File: src/rtl/matmul_feed_ctrl_if.sv
`timescale 1ns/1ps
`default_nettype none
// ============================================================================
// Module   : matmul_feed_ctrl_if
// Brief    : Request/feed bundle between a host and matmul_feed_ctrl.
//            master = host side (start, matrices), slave = the sequencer.
//            abort_i exists only when MATMUL_FEED_CTRL_ABORT_EN is defined.
// Revision : 1.0 - initial release
// ============================================================================
interface matmul_feed_ctrl_if #(
    parameter int DATA_WIDTH = 8,
    parameter int BUS_WIDTH  = 32
);
    localparam int c_max_dim = BUS_WIDTH / DATA_WIDTH;
    localparam int c_mat_w   = c_max_dim * c_max_dim * DATA_WIDTH;

    logic                 start_i;
    logic [c_mat_w-1:0]   a_mat_i;
    logic [c_mat_w-1:0]   b_mat_i;
`ifdef MATMUL_FEED_CTRL_ABORT_EN
    logic                 abort_i;
`endif
    logic [BUS_WIDTH-1:0] a_vec_o;
    logic [BUS_WIDTH-1:0] b_vec_o;
    logic                 calc_clear_o;
    logic                 calc_start_o;
    logic                 busy_o;
    logic                 done_o;

    modport master (
`ifdef MATMUL_FEED_CTRL_ABORT_EN
        output abort_i,
`endif
        output start_i, a_mat_i, b_mat_i,
        input  a_vec_o, b_vec_o, calc_clear_o, calc_start_o, busy_o, done_o
    );

    modport slave (
`ifdef MATMUL_FEED_CTRL_ABORT_EN
        input  abort_i,
`endif
        input  start_i, a_mat_i, b_mat_i,
        output a_vec_o, b_vec_o, calc_clear_o, calc_start_o, busy_o, done_o
    );
endinterface
`default_nettype wire

File: src/rtl/matmul_feed_ctrl.sv
`timescale 1ns/1ps
`default_nettype none
// ============================================================================
// Module   : matmul_feed_ctrl
// Brief    : Sequencer for the systolic matmul_calc datapath. Snapshots A/B on
//            start, feeds diagonally skewed A rows / B columns, appends zero
//            drain cycles, then pulses done. All outputs registered.
//            Optional abort input: define MATMUL_FEED_CTRL_ABORT_EN.
// Revision : 1.0 - initial release
// ============================================================================
module matmul_feed_ctrl #(
    parameter int DATA_WIDTH   = 8,
    parameter int BUS_WIDTH    = 32,
    parameter int DRAIN_CYCLES = BUS_WIDTH / DATA_WIDTH
) (
    input  wire logic         clk_i,
    input  wire logic         rst_i,
    matmul_feed_ctrl_if.slave bus
);
    localparam int c_max_dim      = BUS_WIDTH / DATA_WIDTH;
    localparam int c_mat_w        = c_max_dim * c_max_dim * DATA_WIDTH;
    localparam int c_array_length = 2 * c_max_dim - 1;
    localparam int c_t_w          = (c_array_length > 1) ? $clog2(c_array_length) : 1;
    localparam int c_d_w          = (DRAIN_CYCLES > 1) ? $clog2(DRAIN_CYCLES) : 1;

    localparam logic [c_t_w-1:0] c_t_last = c_t_w'(c_array_length - 1);
    localparam logic [c_t_w-1:0] c_t_one  = c_t_w'(1);
    localparam logic [c_d_w-1:0] c_d_last = c_d_w'(DRAIN_CYCLES - 1);
    localparam logic [c_d_w-1:0] c_d_one  = c_d_w'(1);

    typedef enum logic [2:0] {
        S_IDLE  = 3'd0,
        S_LOAD  = 3'd1,
        S_FEED  = 3'd2,
        S_DRAIN = 3'd3,
        S_DONE  = 3'd4
    } state_t;

    state_t               r_state;
    state_t               w_state_next;
    logic [c_t_w-1:0]     r_t;
    logic [c_t_w-1:0]     w_t_next;
    logic [c_d_w-1:0]     r_d;
    logic [c_d_w-1:0]     w_d_next;
    logic                 w_latch;
    logic [c_mat_w-1:0]   r_a_snap;
    logic [c_mat_w-1:0]   r_b_snap;
    logic [BUS_WIDTH-1:0] w_a_vec_next;
    logic [BUS_WIDTH-1:0] w_b_vec_next;
    logic [BUS_WIDTH-1:0] r_a_vec;
    logic [BUS_WIDTH-1:0] r_b_vec;
    logic                 r_clear;
    logic                 r_cstart;
    logic                 r_busy;
    logic                 r_done;

    // Next-state and counter sequencing; start is only honoured in IDLE/DONE.
    always_comb begin
        w_state_next = r_state;
        w_t_next     = r_t;
        w_d_next     = r_d;
        w_latch      = 1'b0;
        case (r_state)
            S_IDLE: begin
                if (bus.start_i) begin
                    w_latch      = 1'b1;
                    w_t_next     = '0;
                    w_state_next = S_LOAD;
                end
            end
            S_LOAD: begin
                w_t_next     = '0;
                w_state_next = S_FEED;
            end
            S_FEED: begin
                if (r_t == c_t_last) begin
                    w_d_next     = '0;
                    w_state_next = S_DRAIN;
                end else begin
                    w_t_next = r_t + c_t_one;
                end
            end
            S_DRAIN: begin
                if (r_d == c_d_last) begin
                    w_state_next = S_DONE;
                end else begin
                    w_d_next = r_d + c_d_one;
                end
            end
            S_DONE: begin
                if (bus.start_i) begin
                    w_latch      = 1'b1;
                    w_t_next     = '0;
                    w_state_next = S_LOAD;
                end else begin
                    w_state_next = S_IDLE;
                end
            end
            default: begin
                w_state_next = S_IDLE;
            end
        endcase
`ifdef MATMUL_FEED_CTRL_ABORT_EN
        // Abort wins over everything while a sequence is in flight.
        if (bus.abort_i &&
            ((r_state == S_LOAD) || (r_state == S_FEED) || (r_state == S_DRAIN))) begin
            w_state_next = S_IDLE;
            w_t_next     = '0;
            w_d_next     = '0;
            w_latch      = 1'b0;
        end
`endif
    end

    // Skewed vectors for the upcoming FEED step: element (r,c) enters on step r+c,
    // on A lane r and B lane c; anything outside the diagonal band stays zero.
    always_comb begin
        w_a_vec_next = '0;
        w_b_vec_next = '0;
        if (w_state_next == S_FEED) begin
            for (int r = 0; r < c_max_dim; r++) begin
                for (int c = 0; c < c_max_dim; c++) begin
                    if (int'(w_t_next) == r + c) begin
                        w_a_vec_next[r*DATA_WIDTH +: DATA_WIDTH] =
                            r_a_snap[(r*c_max_dim + c)*DATA_WIDTH +: DATA_WIDTH];
                        w_b_vec_next[c*DATA_WIDTH +: DATA_WIDTH] =
                            r_b_snap[(r*c_max_dim + c)*DATA_WIDTH +: DATA_WIDTH];
                    end
                end
            end
        end
    end

    // State, step counters and matrix snapshot.
    always_ff @(posedge clk_i or posedge rst_i) begin
        if (rst_i) begin
            r_state  <= S_IDLE;
            r_t      <= '0;
            r_d      <= '0;
            r_a_snap <= '0;
            r_b_snap <= '0;
        end else begin
            r_state <= w_state_next;
            r_t     <= w_t_next;
            r_d     <= w_d_next;
            if (w_latch) begin
                r_a_snap <= bus.a_mat_i;
                r_b_snap <= bus.b_mat_i;
            end
        end
    end

    // Registered outputs, decoded from the state being entered.
    always_ff @(posedge clk_i or posedge rst_i) begin
        if (rst_i) begin
            r_a_vec  <= '0;
            r_b_vec  <= '0;
            r_clear  <= 1'b0;
            r_cstart <= 1'b0;
            r_busy   <= 1'b0;
            r_done   <= 1'b0;
        end else begin
            r_a_vec  <= w_a_vec_next;
            r_b_vec  <= w_b_vec_next;
            r_clear  <= (w_state_next == S_LOAD);
            r_cstart <= (w_state_next == S_FEED) || (w_state_next == S_DRAIN) ||
                        (w_state_next == S_DONE);
            r_busy   <= (w_state_next == S_LOAD) || (w_state_next == S_FEED) ||
                        (w_state_next == S_DRAIN);
            r_done   <= (w_state_next == S_DONE);
        end
    end

    assign bus.a_vec_o      = r_a_vec;
    assign bus.b_vec_o      = r_b_vec;
    assign bus.calc_clear_o = r_clear;
    assign bus.calc_start_o = r_cstart;
    assign bus.busy_o       = r_busy;
    assign bus.done_o       = r_done;

endmodule
`default_nettype wire

File: src/flat_wrapper.sv
// flat-port wrapper written by rule: the top's interface ports become plain ports
module matmul_feed_ctrl_flat 
#(
    parameter int DATA_WIDTH   = 8,
    parameter int BUS_WIDTH    = 32,
    parameter int DRAIN_CYCLES = BUS_WIDTH / DATA_WIDTH
)
  (clk_i, rst_i, bus_start_i, bus_a_mat_i, bus_b_mat_i, bus_a_vec_o, bus_b_vec_o, bus_calc_clear_o, bus_calc_start_o, bus_busy_o, bus_done_o);
  matmul_feed_ctrl_if #(.DATA_WIDTH(DATA_WIDTH), .BUS_WIDTH(BUS_WIDTH)) bus_i ();
  input  wire logic clk_i;
  input  wire logic rst_i;
  input wire logic [$bits(bus_i.start_i)-1:0] bus_start_i;
  input wire logic [$bits(bus_i.a_mat_i)-1:0] bus_a_mat_i;
  input wire logic [$bits(bus_i.b_mat_i)-1:0] bus_b_mat_i;
  output wire logic [$bits(bus_i.a_vec_o)-1:0] bus_a_vec_o;
  output wire logic [$bits(bus_i.b_vec_o)-1:0] bus_b_vec_o;
  output wire logic [$bits(bus_i.calc_clear_o)-1:0] bus_calc_clear_o;
  output wire logic [$bits(bus_i.calc_start_o)-1:0] bus_calc_start_o;
  output wire logic [$bits(bus_i.busy_o)-1:0] bus_busy_o;
  output wire logic [$bits(bus_i.done_o)-1:0] bus_done_o;
  assign bus_i.start_i = bus_start_i;
  assign bus_i.a_mat_i = bus_a_mat_i;
  assign bus_i.b_mat_i = bus_b_mat_i;
  assign bus_a_vec_o = bus_i.a_vec_o;
  assign bus_b_vec_o = bus_i.b_vec_o;
  assign bus_calc_clear_o = bus_i.calc_clear_o;
  assign bus_calc_start_o = bus_i.calc_start_o;
  assign bus_busy_o = bus_i.busy_o;
  assign bus_done_o = bus_i.done_o;
  matmul_feed_ctrl #(.DATA_WIDTH(DATA_WIDTH), .BUS_WIDTH(BUS_WIDTH), .DRAIN_CYCLES(DRAIN_CYCLES)) u_core (.clk_i(clk_i), .rst_i(rst_i), .bus(bus_i));
endmodule
File: config.mk
export PLATFORM = asap7
export DESIGN_NAME = matmul_feed_ctrl_flat
export DESIGN_NICKNAME = d
export VERILOG_FILES = /design/src/rtl/matmul_feed_ctrl_if.sv /design/src/rtl/matmul_feed_ctrl.sv /design/src/flat_wrapper.sv
export SDC_FILE = /design/constraint.sdc
export NUM_CORES = 1
export LEC_CHECK = 0
export ABC_AREA = 1
export ABC_CLOCK_PERIOD_IN_PS = 2150
export BUFFER_PORTS_ARGS = -buffer_cell BUFx2_ASAP7_75t_R
export CORE_UTILIZATION = 62
export CORNER = TC
export CTS_CLUSTER_SIZE = 20
export DETAILED_ROUTE_END_ITERATION = 6
export PLACE_DENSITY = 0.86
export SETUP_SLACK_MARGIN = 2.0
export SLEW_MARGIN = 15
export SYNTH_ARGS = -nofsm -noshare
export SYNTH_HDL_FRONTEND = slang
export SYNTH_SLANG_ARGS = --single-unit
File: constraint.sdc
# times in ps, capacitances in fF
create_clock -name clk_i -period 2150 [get_ports clk_i]
set_input_delay 322.5 -clock clk_i [delete_from_list [all_inputs] [get_ports clk_i]]
set_output_delay 322.5 -clock clk_i [all_outputs]
set_load 2 [all_outputs]
File: asap7_excerpts/config.mk
# From asap7/config.mk (excerpt)
# A value set with ?= is a default, which the design's own settings replace.
export DONT_USE_CELLS          = *x1p*_ASAP7* *xp*_ASAP7*
export DONT_USE_CELLS          += SDF* ICG*
export PLACE_DENSITY ?= 0.60
export MIN_ROUTING_LAYER       ?= M2
export MIN_CLK_ROUTING_LAYER   ?= M4
export MAX_ROUTING_LAYER       ?= M7
File: asap7_excerpts/tech.lef
# From asap7/lef/asap7_tech_1x_201209.lef (excerpt)
LAYER M2
  TYPE ROUTING ;
  DIRECTION HORIZONTAL ;
  WIDTH 0.018 ;
  PITCH 0.045 0.036 ;
END M2
LAYER M3
  TYPE ROUTING ;
  DIRECTION VERTICAL ;
  PITCH 0.036 ;
  WIDTH 0.018 ;
END M3
LAYER M4
  TYPE ROUTING ;
  DIRECTION HORIZONTAL ;
  PITCH 0.048 ;
  WIDTH 0.024 ;
END M4
LAYER M5
  TYPE ROUTING ;
  DIRECTION VERTICAL ;
  PITCH 0.048 ;
  WIDTH 0.024 ;
END M5
LAYER M6
  TYPE ROUTING ;
  DIRECTION HORIZONTAL ;
  PITCH 0.064 ;
  WIDTH 0.032 ;
END M6
LAYER M7
  TYPE ROUTING ;
  DIRECTION VERTICAL ;
  PITCH 0.064 ;
  WIDTH 0.032 ;
  TYPE ROUTING ;
  DIRECTION VERTICAL ;
END M7
# From asap7/lef/asap7sc7p5t_28_R_1x_220121a.lef (excerpt)
SITE asap7sc7p5t
  CLASS CORE ;
  SIZE 0.054 BY 0.270 ;
END asap7sc7p5t
File: asap7_excerpts/setRC.tcl
# From asap7/setRC.tcl (excerpt)
# kohm/um and fF/um, for estimates until the routed wires are extracted.
set_layer_rc -layer M2 -resistance 4.62311E-02 -capacitance 1.84542E-01
set_layer_rc -layer M3 -resistance 3.63251E-02 -capacitance 1.53955E-01
set_layer_rc -layer M4 -resistance 2.03083E-02 -capacitance 1.89434E-01
set_layer_rc -layer M5 -resistance 1.93005E-02 -capacitance 1.71593E-01
set_layer_rc -layer M6 -resistance 1.18619E-02 -capacitance 1.76146E-01
set_layer_rc -layer M7 -resistance 1.25311E-02 -capacitance 1.47030E-01
set_wire_rc -signal -resistance 3.23151E-02 -capacitance 1.73323E-01
set_wire_rc -clock -resistance 5.13971E-02 -capacitance 1.44549E-01
File: asap7_excerpts/cells.lib
/* Parts of the Liberty data used for synthesis and timing (excerpt, values as in the source). It
   holds, for a selection of cell families, the type with the most instances after synthesis of run
   1. Some cells of the worst setup path after synthesis of run 1 are included. Delay tables are
   given for some arcs of that path, cut to the rows and columns near its slews and loads. Units and
   nominal conditions, the same in each file, are given once. Other cells, attributes and tables are
   omitted. */
/* asap7/lib/NLDM/asap7sc7p5t_AO_RVT_TT_nldm_211120.lib.gz */
library (asap7sc7p5t_AO_RVT_TT_nldm_211120) {
  delay_model : table_lookup;
  capacitive_load_unit (1,ff);
  leakage_power_unit : "1pW";
  time_unit : "1ps";
  voltage_unit : "1V";
  nom_temperature : 25;
  nom_voltage : 0.7;
  operating_conditions (PVT_0P7V_25C) {
    process : 1;
    temperature : 25;
    voltage : 0.7;
  }
  lu_table_template (delay_template_7x7_x1) {
    variable_1 : input_net_transition;
    variable_2 : total_output_net_capacitance;
  }
  cell (AO21x1_ASAP7_75t_R) {
    area : 0.08748;
    leakage_power () {
      value : 121.333;
    }
    pin (Y) {
      direction : output;
      function : "(A1 * A2) + (B)";
    }
    pin (A1) {
      direction : input;
      capacitance : 0.556025;
      rise_capacitance : 0.556025;
      fall_capacitance : 0.547479;
    }
    pin (A2) {
      direction : input;
      capacitance : 0.57002;
      rise_capacitance : 0.57002;
      fall_capacitance : 0.56961;
    }
    pin (B) {
      direction : input;
      capacitance : 0.570737;
      rise_capacitance : 0.56451;
      fall_capacitance : 0.570737;
    }
  }
  cell (AOI21x1_ASAP7_75t_R) {
    area : 0.11664;
    pin (Y) {
      direction : output;
      function : "(!A1 * !B) + (!A2 * !B)";
      timing () {
        related_pin : "A2";
        timing_sense : negative_unate;
        timing_type : combinational;
        cell_rise (delay_template_7x7_x1) {
          index_1 ("5, 10, 20");
          index_2 ("0.36, 0.72, 1.44");
          values ( \
            "8.81627, 10.2534, 13.0825", \
            "10.205, 11.6247, 14.4887", \
            "12.4691, 14.1163, 17.1697" \
          );
        }
      }
    }
    pin (A1) {
      direction : input;
      capacitance : 1.11252;
      rise_capacitance : 1.09883;
      fall_capacitance : 1.11252;
    }
    pin (A2) {
      direction : input;
      capacitance : 0.963289;
      rise_capacitance : 0.963289;
      fall_capacitance : 0.962465;
    }
    pin (B) {
      direction : input;
      capacitance : 1.13437;
      rise_capacitance : 1.13437;
      fall_capacitance : 1.1324;
    }
  }
}
/* asap7/lib/NLDM/asap7sc7p5t_INVBUF_RVT_TT_nldm_220122.lib.gz */
library (asap7sc7p5t_INVBUF_RVT_TT_nldm_211120) {
  lu_table_template (delay_template_7x7_x1) {
    variable_1 : input_net_transition;
    variable_2 : total_output_net_capacitance;
  }
  cell (BUFx6f_ASAP7_75t_R) {
    area : 0.1458;
    pin (Y) {
      direction : output;
      function : "A";
      timing () {
        related_pin : "A";
        timing_sense : positive_unate;
        timing_type : combinational;
        cell_fall (delay_template_7x7_x1) {
          index_1 ("10, 20");
          index_2 ("2.88, 5.76, 11.52");
          values ( \
            "17.6858, 19.9362, 23.7036", \
            "21.2604, 23.4789, 27.2467" \
          );
        }
      }
    }
    pin (A) {
      direction : input;
      capacitance : 1.20287;
      rise_capacitance : 1.20169;
      fall_capacitance : 1.20287;
    }
  }
  cell (INVx1_ASAP7_75t_R) {
    area : 0.04374;
    leakage_power () {
      value : 51.1588;
    }
    pin (Y) {
      direction : output;
      function : "!A";
      timing () {
        related_pin : "A";
        timing_sense : negative_unate;
        timing_type : combinational;
        cell_rise (delay_template_7x7_x1) {
          index_1 ("20, 40");
          index_2 ("1.44, 2.88");
          values ( \
            "15.2686, 21.1646", \
            "20.6986, 28.2361" \
          );
        }
      }
    }
    pin (A) {
      direction : input;
      capacitance : 0.619928;
      rise_capacitance : 0.619928;
      fall_capacitance : 0.619647;
    }
  }
}
/* asap7/lib/NLDM/asap7sc7p5t_OA_RVT_TT_nldm_211120.lib.gz */
library (asap7sc7p5t_OA_RVT_TT_nldm_211120) {
  lu_table_template (delay_template_7x7_x1) {
    variable_1 : input_net_transition;
    variable_2 : total_output_net_capacitance;
  }
  cell (OAI21x1_ASAP7_75t_R) {
    area : 0.11664;
    pin (Y) {
      direction : output;
      function : "(!A1 * !A2) + (!B)";
      timing () {
        related_pin : "A2";
        timing_sense : negative_unate;
        timing_type : combinational;
        cell_rise (delay_template_7x7_x1) {
          index_1 ("20, 40");
          index_2 ("2.88, 5.76");
          values ( \
            "22.8561, 34.0502", \
            "27.9083, 39.3948" \
          );
        }
      }
    }
    pin (A1) {
      direction : input;
      capacitance : 1.1124;
      rise_capacitance : 1.1124;
      fall_capacitance : 1.09705;
    }
    pin (A2) {
      direction : input;
      capacitance : 0.952497;
      rise_capacitance : 0.952497;
      fall_capacitance : 0.952422;
    }
    pin (B) {
      direction : input;
      capacitance : 1.25069;
      rise_capacitance : 1.24855;
      fall_capacitance : 1.25069;
    }
  }
}
/* asap7/lib/NLDM/asap7sc7p5t_SEQ_RVT_TT_nldm_220123.lib */
library (asap7sc7p5t_SEQ_RVT_TT_nldm_220123) {
  cell (DFFASRHQNx1_ASAP7_75t_R) {
    area : 0.37908;
    leakage_power () {
      value : 288.555;
    }
    pin (QN) {
      direction : output;
      function : "IQN";
    }
    pin (CLK) {
      direction : input;
      capacitance : 0.462899;
      rise_capacitance : 0.462899;
      fall_capacitance : 0.461096;
    }
    pin (D) {
      direction : input;
      capacitance : 0.561679;
      rise_capacitance : 0.561679;
      fall_capacitance : 0.558755;
    }
    pin (RESETN) {
      direction : input;
      capacitance : 0.73979;
      rise_capacitance : 0.73979;
      fall_capacitance : 0.737324;
    }
    pin (SETN) {
      direction : input;
      capacitance : 1.07945;
      rise_capacitance : 1.07724;
      fall_capacitance : 1.07945;
    }
    ff (IQN,IQNN) {
      clear : "!SETN";
      clocked_on : "CLK";
      next_state : "!D";
      preset : "!RESETN";
    }
  }
}
/* asap7/lib/NLDM/asap7sc7p5t_SIMPLE_RVT_TT_nldm_211120.lib.gz */
library (asap7sc7p5t_SIMPLE_RVT_TT_nldm_211120) {
  cell (NOR2x1_ASAP7_75t_R) {
    area : 0.08748;
    leakage_power () {
      value : 82.0628;
    }
    pin (Y) {
      direction : output;
      function : "(!A * !B)";
    }
    pin (A) {
      direction : input;
      capacitance : 1.00136;
      rise_capacitance : 0.963743;
      fall_capacitance : 1.00136;
    }
    pin (B) {
      direction : input;
      capacitance : 1.01718;
      rise_capacitance : 1.01718;
      fall_capacitance : 1.01471;
    }
  }
}
## Cells and area after synthesis of run 1, for the excerpt's cell types

Instances and area:

| cell type | number | total area (um^2) |
|---|---|---|
| NOR2x1 | 388 | 33.942 |
| DFFASRHQNx1 | 331 | 125.475 |
| AO21x1 | 259 | 22.657 |
| INVx1 | 78 | 3.412 |
| AOI21x1 | 71 | 8.281 |
| BUFx6f | 14 | 2.041 |
| OAI21x1 | 8 | 0.933 |
| types not in the excerpt (18) | 393 | 59.399 |
| total | 1,542 | 256.141 |

## Cell delays on the worst setup path before layout of run 1

No wires, ideal clock.

| launch | value |
|---|---|
| path type | input port to flip-flop |
| input arrival | 322.5 ps |

Arc by arc:

| cell type | pins | edges | slew at the input (ps) | output load (fF) | cell delay (ps) |
|---|---|---|---|---|---|
| NAND3x2 | C -> Y | rise -> fall | 0.0 | 3.94 | 11.5 |
| INVx1 | A -> Y | fall -> rise | 20.0 | 1.50 | 15.5 |
| NOR2x1 | A -> Y | rise -> fall | 18.2 | 2.86 | 20.6 |
| OAI21x1 | A2 -> Y | fall -> rise | 25.8 | 3.03 | 24.9 |
| NAND2x1 | B -> Y | rise -> fall | 35.2 | 1.20 | 14.8 |
| BUFx6f | A -> Y | fall -> fall | 17.1 | 10.15 | 25.3 |
| BUFx3 | A -> Y | fall -> fall | 16.3 | 13.13 | 34.9 |
| NOR3x1 | A -> Y | fall -> rise | 33.6 | 1.02 | 16.8 |
| NOR2x1 | B -> Y | rise -> fall | 22.7 | 0.96 | 13.3 |
| AOI21x1 | A2 -> Y | fall -> rise | 15.0 | 0.56 | 12.2 |

| at the end point | value |
|---|---|
| arrival time | 512.4 ps |
| required time | 2,123.6 ps |
| setup slack | 1,611.3 ps |

==> results of run 1 <==
[worst register-to-register path: cells and delay by family (launching register included)]
| kind | cells | stage delay [ps] |
|---|---|---|
| and+or+nand+nor | 2 | 89 |
| DFF | 1 | 106 |
| AOI/OAI and AO/OA | 1 | 28 |
| buffers and inverters | 3 | 361 |
[stage by stage]
stage / setup WS [ps] / instance area, um2 / utilization (%) / power [mW]
2_1_floorplan: 909.0 / 270.6 / - / 0.8404
5_1_grt: 1432 / 298.5 / 73.77 / 1.036
6_report: 1436 / 298.5 / 73.77 / 1.003
4_1_cts: 1457 / 296.3 / 73.23 / 0.9935
3_5_place_dp: 1354 / 286.6 / 70.84 / 0.8499
3_3_place_gp: 1344 / 286.3 / 70.77 / 0.8402
[registers in the layout, indices dropped and copies added, names as in the netlist]
| signal | flops |
|---|---|
| u_core.r_state | 2 |
| u_core.bus.a_vec_o | 32 |
| u_core.bus.busy_o | 1 |
| u_core.r_t | 3 |
| u_core.bus.b_vec_o | 32 |
| u_core.r_a_snap | 128 |
| u_core.bus.calc_start_o | 1 |
| u_core.r_b_snap | 128 |
| u_core.r_d | 2 |
| u_core.bus.calc_clear_o | 1 |
| u_core.bus.done_o | 1 |
[kinds of logic after synthesis]
| family | Yosys count |
|---|---|
| other | 1 |
| DFF | 331 |
| buffers and inverters | 205 |
| and+or+nand+nor | 667 |
| AOI/OAI and AO/OA | 338 |
[final cells by class]
cell class                      instances  area (um2)  share of cell area [%]
Tap cell                              148       4.316                   1.446
Inverter                               81       3.674                   1.231
Tie cell                              331       14.48                   4.851
Timing Repair Buffer                  353       28.64                   9.595
Multi-Input combinational cell       1005       112.2                   37.60
Sequential cell                       331       125.5                   42.04
Clock buffer                           69       9.652                   3.234
[where the power goes]
group	leakage (nW)	switching, mW	internal (mW)
clock	12.5	0.0631	0.0820
combinational	109	0.311	0.175
sequential	55.0	0.0799	0.292
total	177	0.454	0.549
[cells in the final DEF (no fill, tap or decap), drive strengths merged]
master     synthesis  routed
NOR2             390     390
NAND3              3       3
OAI21              8       8
INV               81      81
BUF              124     422
AOI21             71      71
NAND2             12      12
AO21             259     259
AND2               1       1
AND3               1       1
NOR3             258     258
DFFASRHQN        331     331
TIEHI              1     331
OR3                2       2
[routing by layer]
| metal | vias to the layer above | share of wire (%) |
|---|---|---|
| M1 | 5901 | - |
| M2 | 8819 | 32 |
| M3 | 1316 | 49 |
| M4 | 243 | 14 |
| M5 | 0 | 5.6 |
| M6 | 0 | 0 |
| M7 | - | 0 |
[worst max path at each step]
stage / cells after the start / from / endpoint / slack [ps]
floorplan: 1 / rst_i / u_core.bus.a_vec_o[0]$_DFF_PP0_ / 909
global placement: 9 / bus_start_i / u_core.bus.b_vec_o[14]$_DFF_PP0_ / 1344
detailed placement: 10 / bus_start_i / u_core.bus.a_vec_o[24]$_DFF_PP0_ / 1354
CTS: 10 / bus_start_i / u_core.bus.a_vec_o[24]$_DFF_PP0_ / 1457
global route: 10 / bus_start_i / u_core.bus.a_vec_o[17]$_DFF_PP0_ / 1432
finish: 7 / bus_start_i / u_core.r_a_snap[89]$_DFFE_PP0P_ / 1436
==> flow_metrics.py, run 1 <==
metrics = {
    "setup_path": {
        "crit_chain": "BUFx2, NAND3x2, INVx4, BUFx6f, BUFx3, NOR2x1, AO21x1",
        "cp-start-kind": "input port",
        "worst-path-max-fanout": 124,
        "end_kind": "register",
        "cp_slowest_cell": "BUFx3",
        "reg2reg_from": "u_core.r_state[1]$_DFF_PP0_",
        "cp_num_buf_inv": 4,
        "path_class": "input port to register",
        "cpPeakStageDelay_ps": 110,
        "crit_family": "buffers and inverters",
        "rrSetupSlack_ps": 1557,
        "cp.required_ps": 2239,
        "reg2reg_depth": 6,
        "arrival_ps": 803,
        "regToRegEndpoint": "u_core.r_a_snap[89]$_DFFE_PP0P_",
    },
    "route": {
        "drt_iter0_drc": 436,
        "vias": 16279,
        "ant_nets": 0,
        "vias_per_cell": 7.023,
        "wl_m2_mm": 1.695,
        "route.m4.wl_um": 725,
        "drt_first_pass_iters": 4,
        "dr_wl_m3_mm": 2.627,
        "wl_per_cell_um": 2.307,
        "drcViolationCount": 0,
        "routed_wl_mm": 5.347,
    },
    "grt": {
        "use_m2_pct": 29.35,
        "grt.busiest_layer": "M2",
        "overflow": 0,
        "grt_use_m3_pct": 25.87,
        "grt_pass1_wl_mm": 8.347,
        "grt_max_degree": 130,
        "grtUsageTotal_pct": 12.89,
        "grt_pass1_vias": 15562,
        "m4_usage_pct": 3.684,
    },
    "logic_synthesis": {
        "ys_ff_latch": 331,
        "ys_seq_area_share_pct": 48.99,
        "yosys.area.top_type_share_pct": 48.99,
        "synth_warnings": 1,
        "synth_most_common_cell": "NOR2x1",
        "netlist_area_um2": 256.1,
        "ys_async_sr_fraction_pct": 100.0,
        "synth_common_cells": "NOR2x1, DFFASRHQNx1, AO21x1",
        "syn_inst": 1542,
        "synth_simple_gate_area_share_pct": 31.37,
        "synth_top_cell_by_area": "DFFASRHQNx1",
        "synth_area_leaders": "DFFASRHQNx1, NOR3x1, NOR2x1",
        "ys.flop_type": "DFFASRHQNx1",
        "synth_fa_ha_area_share_pct": 0,
        "synth_compound_area_share_pct": 12.44,
        "ys_types": 25,
        "synth_xor_area_share_pct": 0,
        "synth_comb_area_leader": "simple AND/OR/NAND/NOR gates",
        "avgSynthCellArea_um2": 0.1661,
    },
    "place": {
        "dpl.hpwl_mm": 3.644,
        "port_buffers": 326,
        "place_congestion": 0.5917,
        "dp.cells": 2244,
    },
    "clocking": {
        "root_buffer": "BUFx4",
        "clock_path_buffers": 3,
        "cts_sinks": 331,
        "cts_tree": "built",
        "cts_buffers": 41,
        "cts.clk_slew.worst_paths_ps": 15,
        "cts_max_level": 2,
        "ctsHoldBuffers": 0,
        "cts_setup_buffers": 0,
        "clk_latency_ps": 99,
        "cts-resized-gates": 0,
    },
    "status": {
        "status": "complete, no violations",
    },
    "final_layout": {
        "area_growth_pct": 16.52,
        "stdcell_count": 2318,
        "fill_cells": 1840,
        "final_net_count": 2403,
        "antenna_cells": 0,
        "layout-drive-gt1-share_pct": 20.88,
    },
    "sta": {
        "fmax_ghz": 1.401,
        "rsz0062_at_grt": "no",
        "whs_ps": 63.80,
        "finalHoldViolations": 0,
        "finalCritPeriodShare_pct": 33.20,
        "setup_viol": 0,
        "tightest_slew_ps": 275.0,
        "finalCriticalPeriod_ps": 713.8,
        "relSlewSlack_pct": 14.05,
        "fin_skew_ps": 6.185,
        "setup_tns_ps": 0,
        "slew_viol_final": 0,
    },
    "floorplanning": {
        "ios": 327,
        "rows": 74,
        "die_y_um": 22.33,
        "core_um2": 404.6,
        "initial_core_util_pct": 63.31,
        "dieWidth_um": 22.33,
        "dieArea_um2": 498.4,
    },
    "worst_hold_path": {
        "hold_path.class": "register to register",
        "hp-start": "u_core.r_d[1]$_DFFE_PP0P_",
        "hold_path_depth": 1,
        "min_to": "u_core.r_d[1]$_DFFE_PP0P_",
    },
    "power_and_ir_drop": {
        "ir_drop_uv": 1858,
        "p_per_area_nw_per_um2": 3361,
        "p_leak_nw": 176.7,
    },
    "job": {
        "cap_violations": 0,
    },
}
Note: power is estimated with default switching activity, not from simulation.
==> run 2, diff against run 1 <==
--- a/config.mk
+++ b/config.mk
@@ -5,14 +5,14 @@
 export SDC_FILE = /design/constraint.sdc
 export NUM_CORES = 1
 export LEC_CHECK = 0
-export ABC_AREA = 1
-export ABC_CLOCK_PERIOD_IN_PS = 2150
+export ABC_AREA = 0
+export ABC_CLOCK_PERIOD_IN_PS = 627
 export BUFFER_PORTS_ARGS = -buffer_cell BUFx2_ASAP7_75t_R
-export CORE_UTILIZATION = 62
+export CORE_UTILIZATION = 51
 export CORNER = TC
 export CTS_CLUSTER_SIZE = 20
 export DETAILED_ROUTE_END_ITERATION = 6
-export PLACE_DENSITY = 0.86
+export PLACE_DENSITY = 0.76
 export SETUP_SLACK_MARGIN = 2.0
 export SLEW_MARGIN = 15
 export SYNTH_ARGS = -nofsm -noshare
==> constraint.sdc (replaced) <==
# times in ps, capacitances in fF
create_clock -name clk_i -period 627 [get_ports clk_i]
set_input_delay 94.05 -clock clk_i [delete_from_list [all_inputs] [get_ports clk_i]]
set_output_delay 94.05 -clock clk_i [all_outputs]
set_load 2 [all_outputs]
==> run 2 against run 1 <==
  * Count of clock-buffer cells in the layout is the same
  * Routed wire length down 4.5%
  * Critical endpoint is now u_core.r_b_snap[66]$_DFFE_PP0P_
  * First-iteration DRC count is 8.7% higher
  * Sequential cell count stayed put
  * Hold slack got worse by 54 ps
  * Clock skew is 0.85 ps higher
  * Combinational power grew to 2.9 times the previous value
==> flow_metrics.py, run 2 <==
metrics = {
    "status": {
        "status": "complete, no violations",
    },
    "sta": {
        "setup_viol": 0,
        "finalCriticalPeriod_ps": 525.1,
        "finalCritPeriodShare_pct": 83.75,
        "slew_viol_final": 0,
        "whs_ps": 9.448,
        "finalHoldViolations": 0,
        "fin_skew_ps": 7.038,
        "fmax_ghz": 1.904,
        "rsz0062_at_grt": "no",
        "setup_tns_ps": 0,
        "tightest_slew_ps": 264.5,
        "relSlewSlack_pct": 17.35,
    },
    "power_and_ir_drop": {
        "p_per_area_nw_per_um2": 11690,
        "p_leak_nw": 179.5,
        "power.total_mw": 3.142,
        "ir_drop_uv": 6383,
    },
    "setup_path": {
        "end_kind": "register",
        "reg2reg_from": "u_core.r_state[0]$_DFF_PP0_",
        "cp.required_ps": 706,
        "startpoint": "u_core.r_state[0]$_DFF_PP0_",
        "worst-path-max-fanout": 161,
        "path_class": "register to register",
        "arrival_ps": 604,
        "cp-start-kind": "register",
    },
    "route": {
        "vias": 15380,
        "vias_per_cell": 6.966,
        "wl_per_cell_um": 2.312,
        "dr.max_layer_used": "M5",
        "drcViolationCount": 0,
        "route.m4.wl_um": 721,
        "wl_m2_mm": 1.751,
        "drt_first_pass_iters": 4,
        "routed_wl_mm": 5.104,
        "drt_iter0_drc": 474,
        "ant_nets": 0,
        "dr_wl_m3_mm": 2.296,
    },
    "clocking": {
        "root_buffer": "BUFx4",
        "cts_max_level": 2,
        "clock_path_buffers": 3,
        "cts_sinks": 331,
        "cts_buffers": 40,
        "cts_tree": "built",
        "cts-resized-gates": 0,
        "clk_latency_ps": 101,
        "cts.clk_slew.worst_paths_ps": 15,
        "cts_setup_buffers": 0,
        "ctsHoldBuffers": 0,
    },
    "floorplanning": {
        "rows": 76,
        "die_y_um": 22.79,
        "dieWidth_um": 22.79,
        "initial_core_util_pct": 51.81,
        "ios": 327,
        "core_um2": 425.5,
        "dieArea_um2": 519.4,
    },
    "logic_synthesis": {
        "syn_inst": 1409,
        "synth_most_common_cell": "DFFASRHQNx1",
        "ys_types": 33,
        "synth_top_cell_by_area": "DFFASRHQNx1",
        "netlist_area_um2": 220.4,
        "synth_common_cells": "DFFASRHQNx1, OA21x2, INVx1",
        "synth_warnings": 1,
        "synth_area_leaders": "DFFASRHQNx1, OA21x2, OR2x2",
        "ys_seq_area_share_pct": 56.92,
        "ys.flop_type": "DFFASRHQNx1",
        "avgSynthCellArea_um2": 0.1564,
        "ys_ff_latch": 331,
        "yosys.area.top_type_share_pct": 56.92,
        "ys_async_sr_fraction_pct": 100.0,
    },
    "grt": {
        "grt_pass1_vias": 14536,
        "overflow": 0,
        "grt_max_degree": 162,
        "grt_pass1_wl_mm": 7.777,
        "grtUsageTotal_pct": 11.87,
    },
    "worst_hold_path": {
        "hold_path.class": "input port to asynchronous set/reset pin",
    },
    "final_layout": {
        "layout_common_cells": "BUFx2, DFFASRHQNx1, TIEHIx1, OA21x2, INVx1",
        "final_common_cell": "BUFx2",
        "top_regs": "u_core.r_a_snap: 128 flops, u_core.r_b_snap: 128 flops",
        "area_growth_pct": 21.95,
        "fill_cells": 2305,
        "final_util_pct": 63.18,
        "antenna_cells": 0,
        "layout-drive-gt1-share_pct": 41.05,
        "final_net_count": 2286,
    },
    "job": {
        "cap_violations": 0,
    },
    "place": {
        "place_congestion": 0.5696,
        "port_buffers": 326,
        "dpl.hpwl_mm": 3.468,
    },
}
==> run 2: cell types whose count changed after synthesis, sizes merged, moves of 112 or more <==
cell / delta
NOR2: -371
OA21: +256
OR2: +143
AO21: -218
NOR3: -258
NAND2: +112
INV: +138
==> run 2: cell type report <==
cell class	count	area [um2]	area share [%]
multi-input cells	760	77.54	28.84
tie cells	331	14.48	5.386
clock inverters	2	0.1458	0.05424
inverters	219	9.798	3.645
repair buffers	344	26.56	9.882
clock buffers	69	10.40	3.867
well taps	152	4.432	1.649
flip-flops and latches	331	125.5	46.68
==> run 2: power by group <==
part           total (mW)  internal (mW)  switching (mW)  leakage (nW)
sequential           1.21           1.05           0.160          60.3
clock               0.528          0.310           0.218          13.9
combinational        1.40          0.730           0.671           105
==> run 2: logic make-up (layout without fill, tap and decap cells) <==
group	after synthesis	count (layout)	share of synthesized area, %
compound gates	445	445	22.55
buf+inv	317	634	7.884
other cells	1	331	0.01984
flops	331	331	56.92
simple gates	315	315	12.62
==> run 2: path summary, 6_finish.rpt <==
path                                                    end  slack, ps  cells after the start
min                          u_core.r_a_snap[2]$_DFFE_PP0P_          9                      2
min reg2reg                u_core.bus.a_vec_o[24]$_DFF_PP0_         62                      2
max                         u_core.r_b_snap[66]$_DFFE_PP0P_        102                      6
max reg2reg                 u_core.r_b_snap[66]$_DFFE_PP0P_        102                      6
max in group asynchronous   u_core.r_a_snap[87]$_DFFE_PP0P_        446                      3
min in group clk_i          u_core.r_a_snap[43]$_DFFE_PP0P_         15                      2
==> run 2: metrics by stage <==
| stage | instances | instance area [um2] | setup slack (ps) |
|---|---|---|---|
| 2_1_floorplan | 1739 | 234.9 | 81.61 |
| 3_3_place_gp | 2133 | 257.1 | 173.2 |
| 3_5_place_dp | 2133 | 257.1 | 168.5 |
| 4_1_cts | 2204 | 267.7 | 164.2 |
| 5_1_grt | 2208 | 268.8 | 114.1 |
| 6_report | 2208 | 268.8 | 101.9 |
==> run 2: metal layers <==
metal  global-route usage, %  vias up
M7                         0        -
M6                         0        0
M5                     4.804        0
M4                     4.152      267
M3                     22.09     1184
M2                     28.19     8395
M1                         -     5534
==> run 2: worst max-delay path, stage by stage, from the launching register on <==
cell,delay (ps)
DFFASRHQNx1,93
AND2x4,35
NAND2x1,18
BUFx10,52
BUFx10,85
NAND2x1,45
OA21x2,29
==> run 3, diff against run 2 <==
--- a/config.mk
+++ b/config.mk
@@ -6,7 +6,7 @@
 export NUM_CORES = 1
 export LEC_CHECK = 0
 export ABC_AREA = 0
-export ABC_CLOCK_PERIOD_IN_PS = 627
+export ABC_CLOCK_PERIOD_IN_PS = 460
 export BUFFER_PORTS_ARGS = -buffer_cell BUFx2_ASAP7_75t_R
 export CORE_UTILIZATION = 51
 export CORNER = TC
==> constraint.sdc (replaced) <==
# times in ps, capacitances in fF
create_clock -name clk_i -period 460 [get_ports clk_i]
set_input_delay 69 -clock clk_i [delete_from_list [all_inputs] [get_ports clk_i]]
set_output_delay 69 -clock clk_i [all_outputs]
set_load 2 [all_outputs]
==> run 3 against run 2 <==
  * Clock skew rose by 0.21 ps
  * Non-clock buffer count rose by 361
  * Core utilization rose by 5.9 points
  * Sequential power rose by 37%
  * Register-to-register slack got worse by 56 ps
  * Fmax rose by 27%
  * Clock power rose by 27%
  * Global-route usage rose by 0.71 points
  * Count of clock-buffer cells in the layout fell by 4
  * Sequential share of layout area fell by 4.0 points
  * Via count rose by 12%
  * Largest cell class unchanged
  * Largest power group unchanged
==> flow_metrics.py, run 3 (same netlist as run 2, synthesis figures left out) <==
metrics = {
    "grt": {
        "grt_pass1_wl_mm": 8.307,
        "overflow": 0,
        "grtUsageTotal_pct": 12.58,
        "grt_pass1_vias": 15785,
        "grt_max_degree": 111,
    },
    "route": {
        "ant_nets": 0,
        "routed_wl_mm": 5.555,
        "vias": 17186,
        "drt_iter0_drc": 604,
        "wl_per_cell_um": 2.167,
        "vias_per_cell": 6.703,
        "drcViolationCount": 0,
        "drt_first_pass_iters": 4,
    },
    "sta": {
        "finalHoldViolations": 0,
        "setup_tns_ps": 0,
        "rsz0062_at_grt": "no",
        "fin_skew_ps": 7.251,
        "tightest_slew_ps": 249.0,
        "relSlewSlack_pct": 22.18,
        "slew_viol_final": 0,
        "fmax_ghz": 2.415,
        "finalCritPeriodShare_pct": 90.03,
        "finalCriticalPeriod_ps": 414.1,
        "whs_ps": 9.356,
        "setup_ws_ps": 45.86,
        "setup_viol": 0,
    },
    "final_layout": {
        "fill_cells": 1944,
        "final_common_cell": "BUFx2",
        "multi_input_area_um2": 77.54,
        "stdcell_count": 2564,
        "area_growth_pct": 33.28,
        "antenna_cells": 0,
        "layout-drive-gt1-share_pct": 49.75,
        "top_regs": "u_core.r_a_snap: 128 flops, u_core.r_b_snap: 128 flops",
        "final_net_count": 2648,
        "seqCellArea_um2": 125.5,
        "layout_common_cells": "BUFx2, DFFASRHQNx1, TIEHIx1, OA21x2, INVx1",
    },
    "setup_path": {
        "crit_chain": "AND2x4, NAND2x1, BUFx6f, BUFx10, OA21x2",
        "cp.depth": 5,
        "cp-start-kind": "register",
        "cp_num_buf_inv": 2,
        "arrival_ps": 491,
        "crit_family": "flip-flops",
        "end_kind": "register",
        "worst-path-max-fanout": 110,
        "cp.required_ps": 537,
        "startpoint": "u_core.r_state[1]$_DFF_PP0_",
        "reg2reg_depth": 5,
        "path_class": "register to register",
        "cpPeakStageDelay_ps": 96,
        "reg2reg_from": "u_core.r_state[1]$_DFF_PP0_",
        "timing.critical_path.to": "u_core.r_b_snap[46]$_DFFE_PP0P_",
        "regToRegEndpoint": "u_core.r_b_snap[46]$_DFFE_PP0P_",
        "rrSetupSlack_ps": 46,
        "cp_slowest_cell": "DFFASRHQNx1",
    },
    "power_and_ir_drop": {
        "p_per_area_nw_per_um2": 14630,
        "p_leak_nw": 202.0,
        "ir_drop_uv": 6247,
    },
    "clocking": {
        "cts_tree": "built",
        "cts.clk_slew.worst_paths_ps": 15,
        "clk_latency_ps": 100,
        "cts_setup_buffers": 0,
        "cts_max_level": 2,
        "cts_sinks": 331,
        "cts-resized-gates": 0,
        "root_buffer": "BUFx4",
        "cts_buffers": 41,
        "clock_path_buffers": 3,
    },
    "floorplanning": {
        "rows": 76,
        "dieWidth_um": 22.79,
        "die_y_um": 22.79,
        "dieArea_um2": 519.4,
        "ios": 327,
        "initial_core_util_pct": 51.81,
        "core_um2": 425.5,
    },
    "place": {
        "dpl_worst_slack_ps": 82.62,
        "place_congestion": 0.5679,
        "port_buffers": 326,
        "dpl.hpwl_mm": 3.539,
        "dp.cells": 2142,
    },
    "status": {
        "status": "complete, no violations",
    },
    "worst_hold_path": {
        "hold_path.class": "input port to register",
    },
    "job": {
        "cap_violations": 0,
    },
}
## run 3: per-stage QoR
stage	util [%]	cell area, um2	power (mW)
2_1_floorplan	-	234.9	3.304
3_3_place_gp	60.72	258.4	3.538
3_5_place_dp	60.72	258.4	3.564
4_1_cts	67.35	286.6	4.267
5_1_grt	69.05	293.8	4.440
6_report	69.05	293.8	4.298
## run 3: layout make-up
cell class	instances	share of cell area, %
Sequential cell	331	42.71
Multi-Input combinational cell	760	26.39
Timing Repair Buffer	705	17.90
Tie cell	331	4.928
Inverter	219	3.335
Clock buffer	65	3.201
Tap cell	152	1.509
Clock inverter	1	0.02481
## run 3: worst min path at each step
stage                                     start                               end  slack (ps)  cells past startpoint
2_1_floorplan  u_core.r_b_snap[124]$_DFFE_PP0P_  u_core.bus.b_vec_o[28]$_DFF_PP0_          66                      2
3_3_place_gp   u_core.r_a_snap[120]$_DFFE_PP0P_  u_core.bus.a_vec_o[24]$_DFF_PP0_          68                      2
3_5_place_dp   u_core.r_a_snap[121]$_DFFE_PP0P_  u_core.bus.a_vec_o[25]$_DFF_PP0_          69                      2
4_1_cts                         bus_b_mat_i[33]   u_core.r_b_snap[33]$_DFFE_PP0P_           2                      3
5_1_grt                         bus_a_mat_i[51]   u_core.r_a_snap[51]$_DFFE_PP0P_          -1                      3
6_report                        bus_a_mat_i[64]   u_core.r_a_snap[64]$_DFFE_PP0P_           9                      3
## run 3: report_power, final
group          switching (mW)  internal, mW  leakage [nW]  total [mW]
sequential              0.220          1.44          60.3        1.66
combinational           0.945          1.03           129        1.97
clock                   0.293         0.377          12.3       0.669
total                    1.46          2.84           202        4.30
## run 3: worst register-to-register path, delay by kind of cell (launching register included)
kind	cells	stage delay [ps]
compound gates	1	129
buf+inv	2	101
flops	1	96
simple gates	2	65
## run 3: repair_timing
action | in CTS | in global routing
setup endpoints to repair | 0 | 0
endpoints found under the hold margin | 300 | 106
hold buffers | 257 | 99
## run 3: layer usage
layer | GRT usage (%) | vias to the layer above | wire, um
M6 | 0 | 0 | 0
M5 | 3.895 | 0 | 251
M7 | 0 | - | 0
M3 | 24.88 | 1399 | 2726
M1 | - | 6252 | -
M2 | 29.50 | 9282 | 1802
M4 | 4.039 | 253 | 774
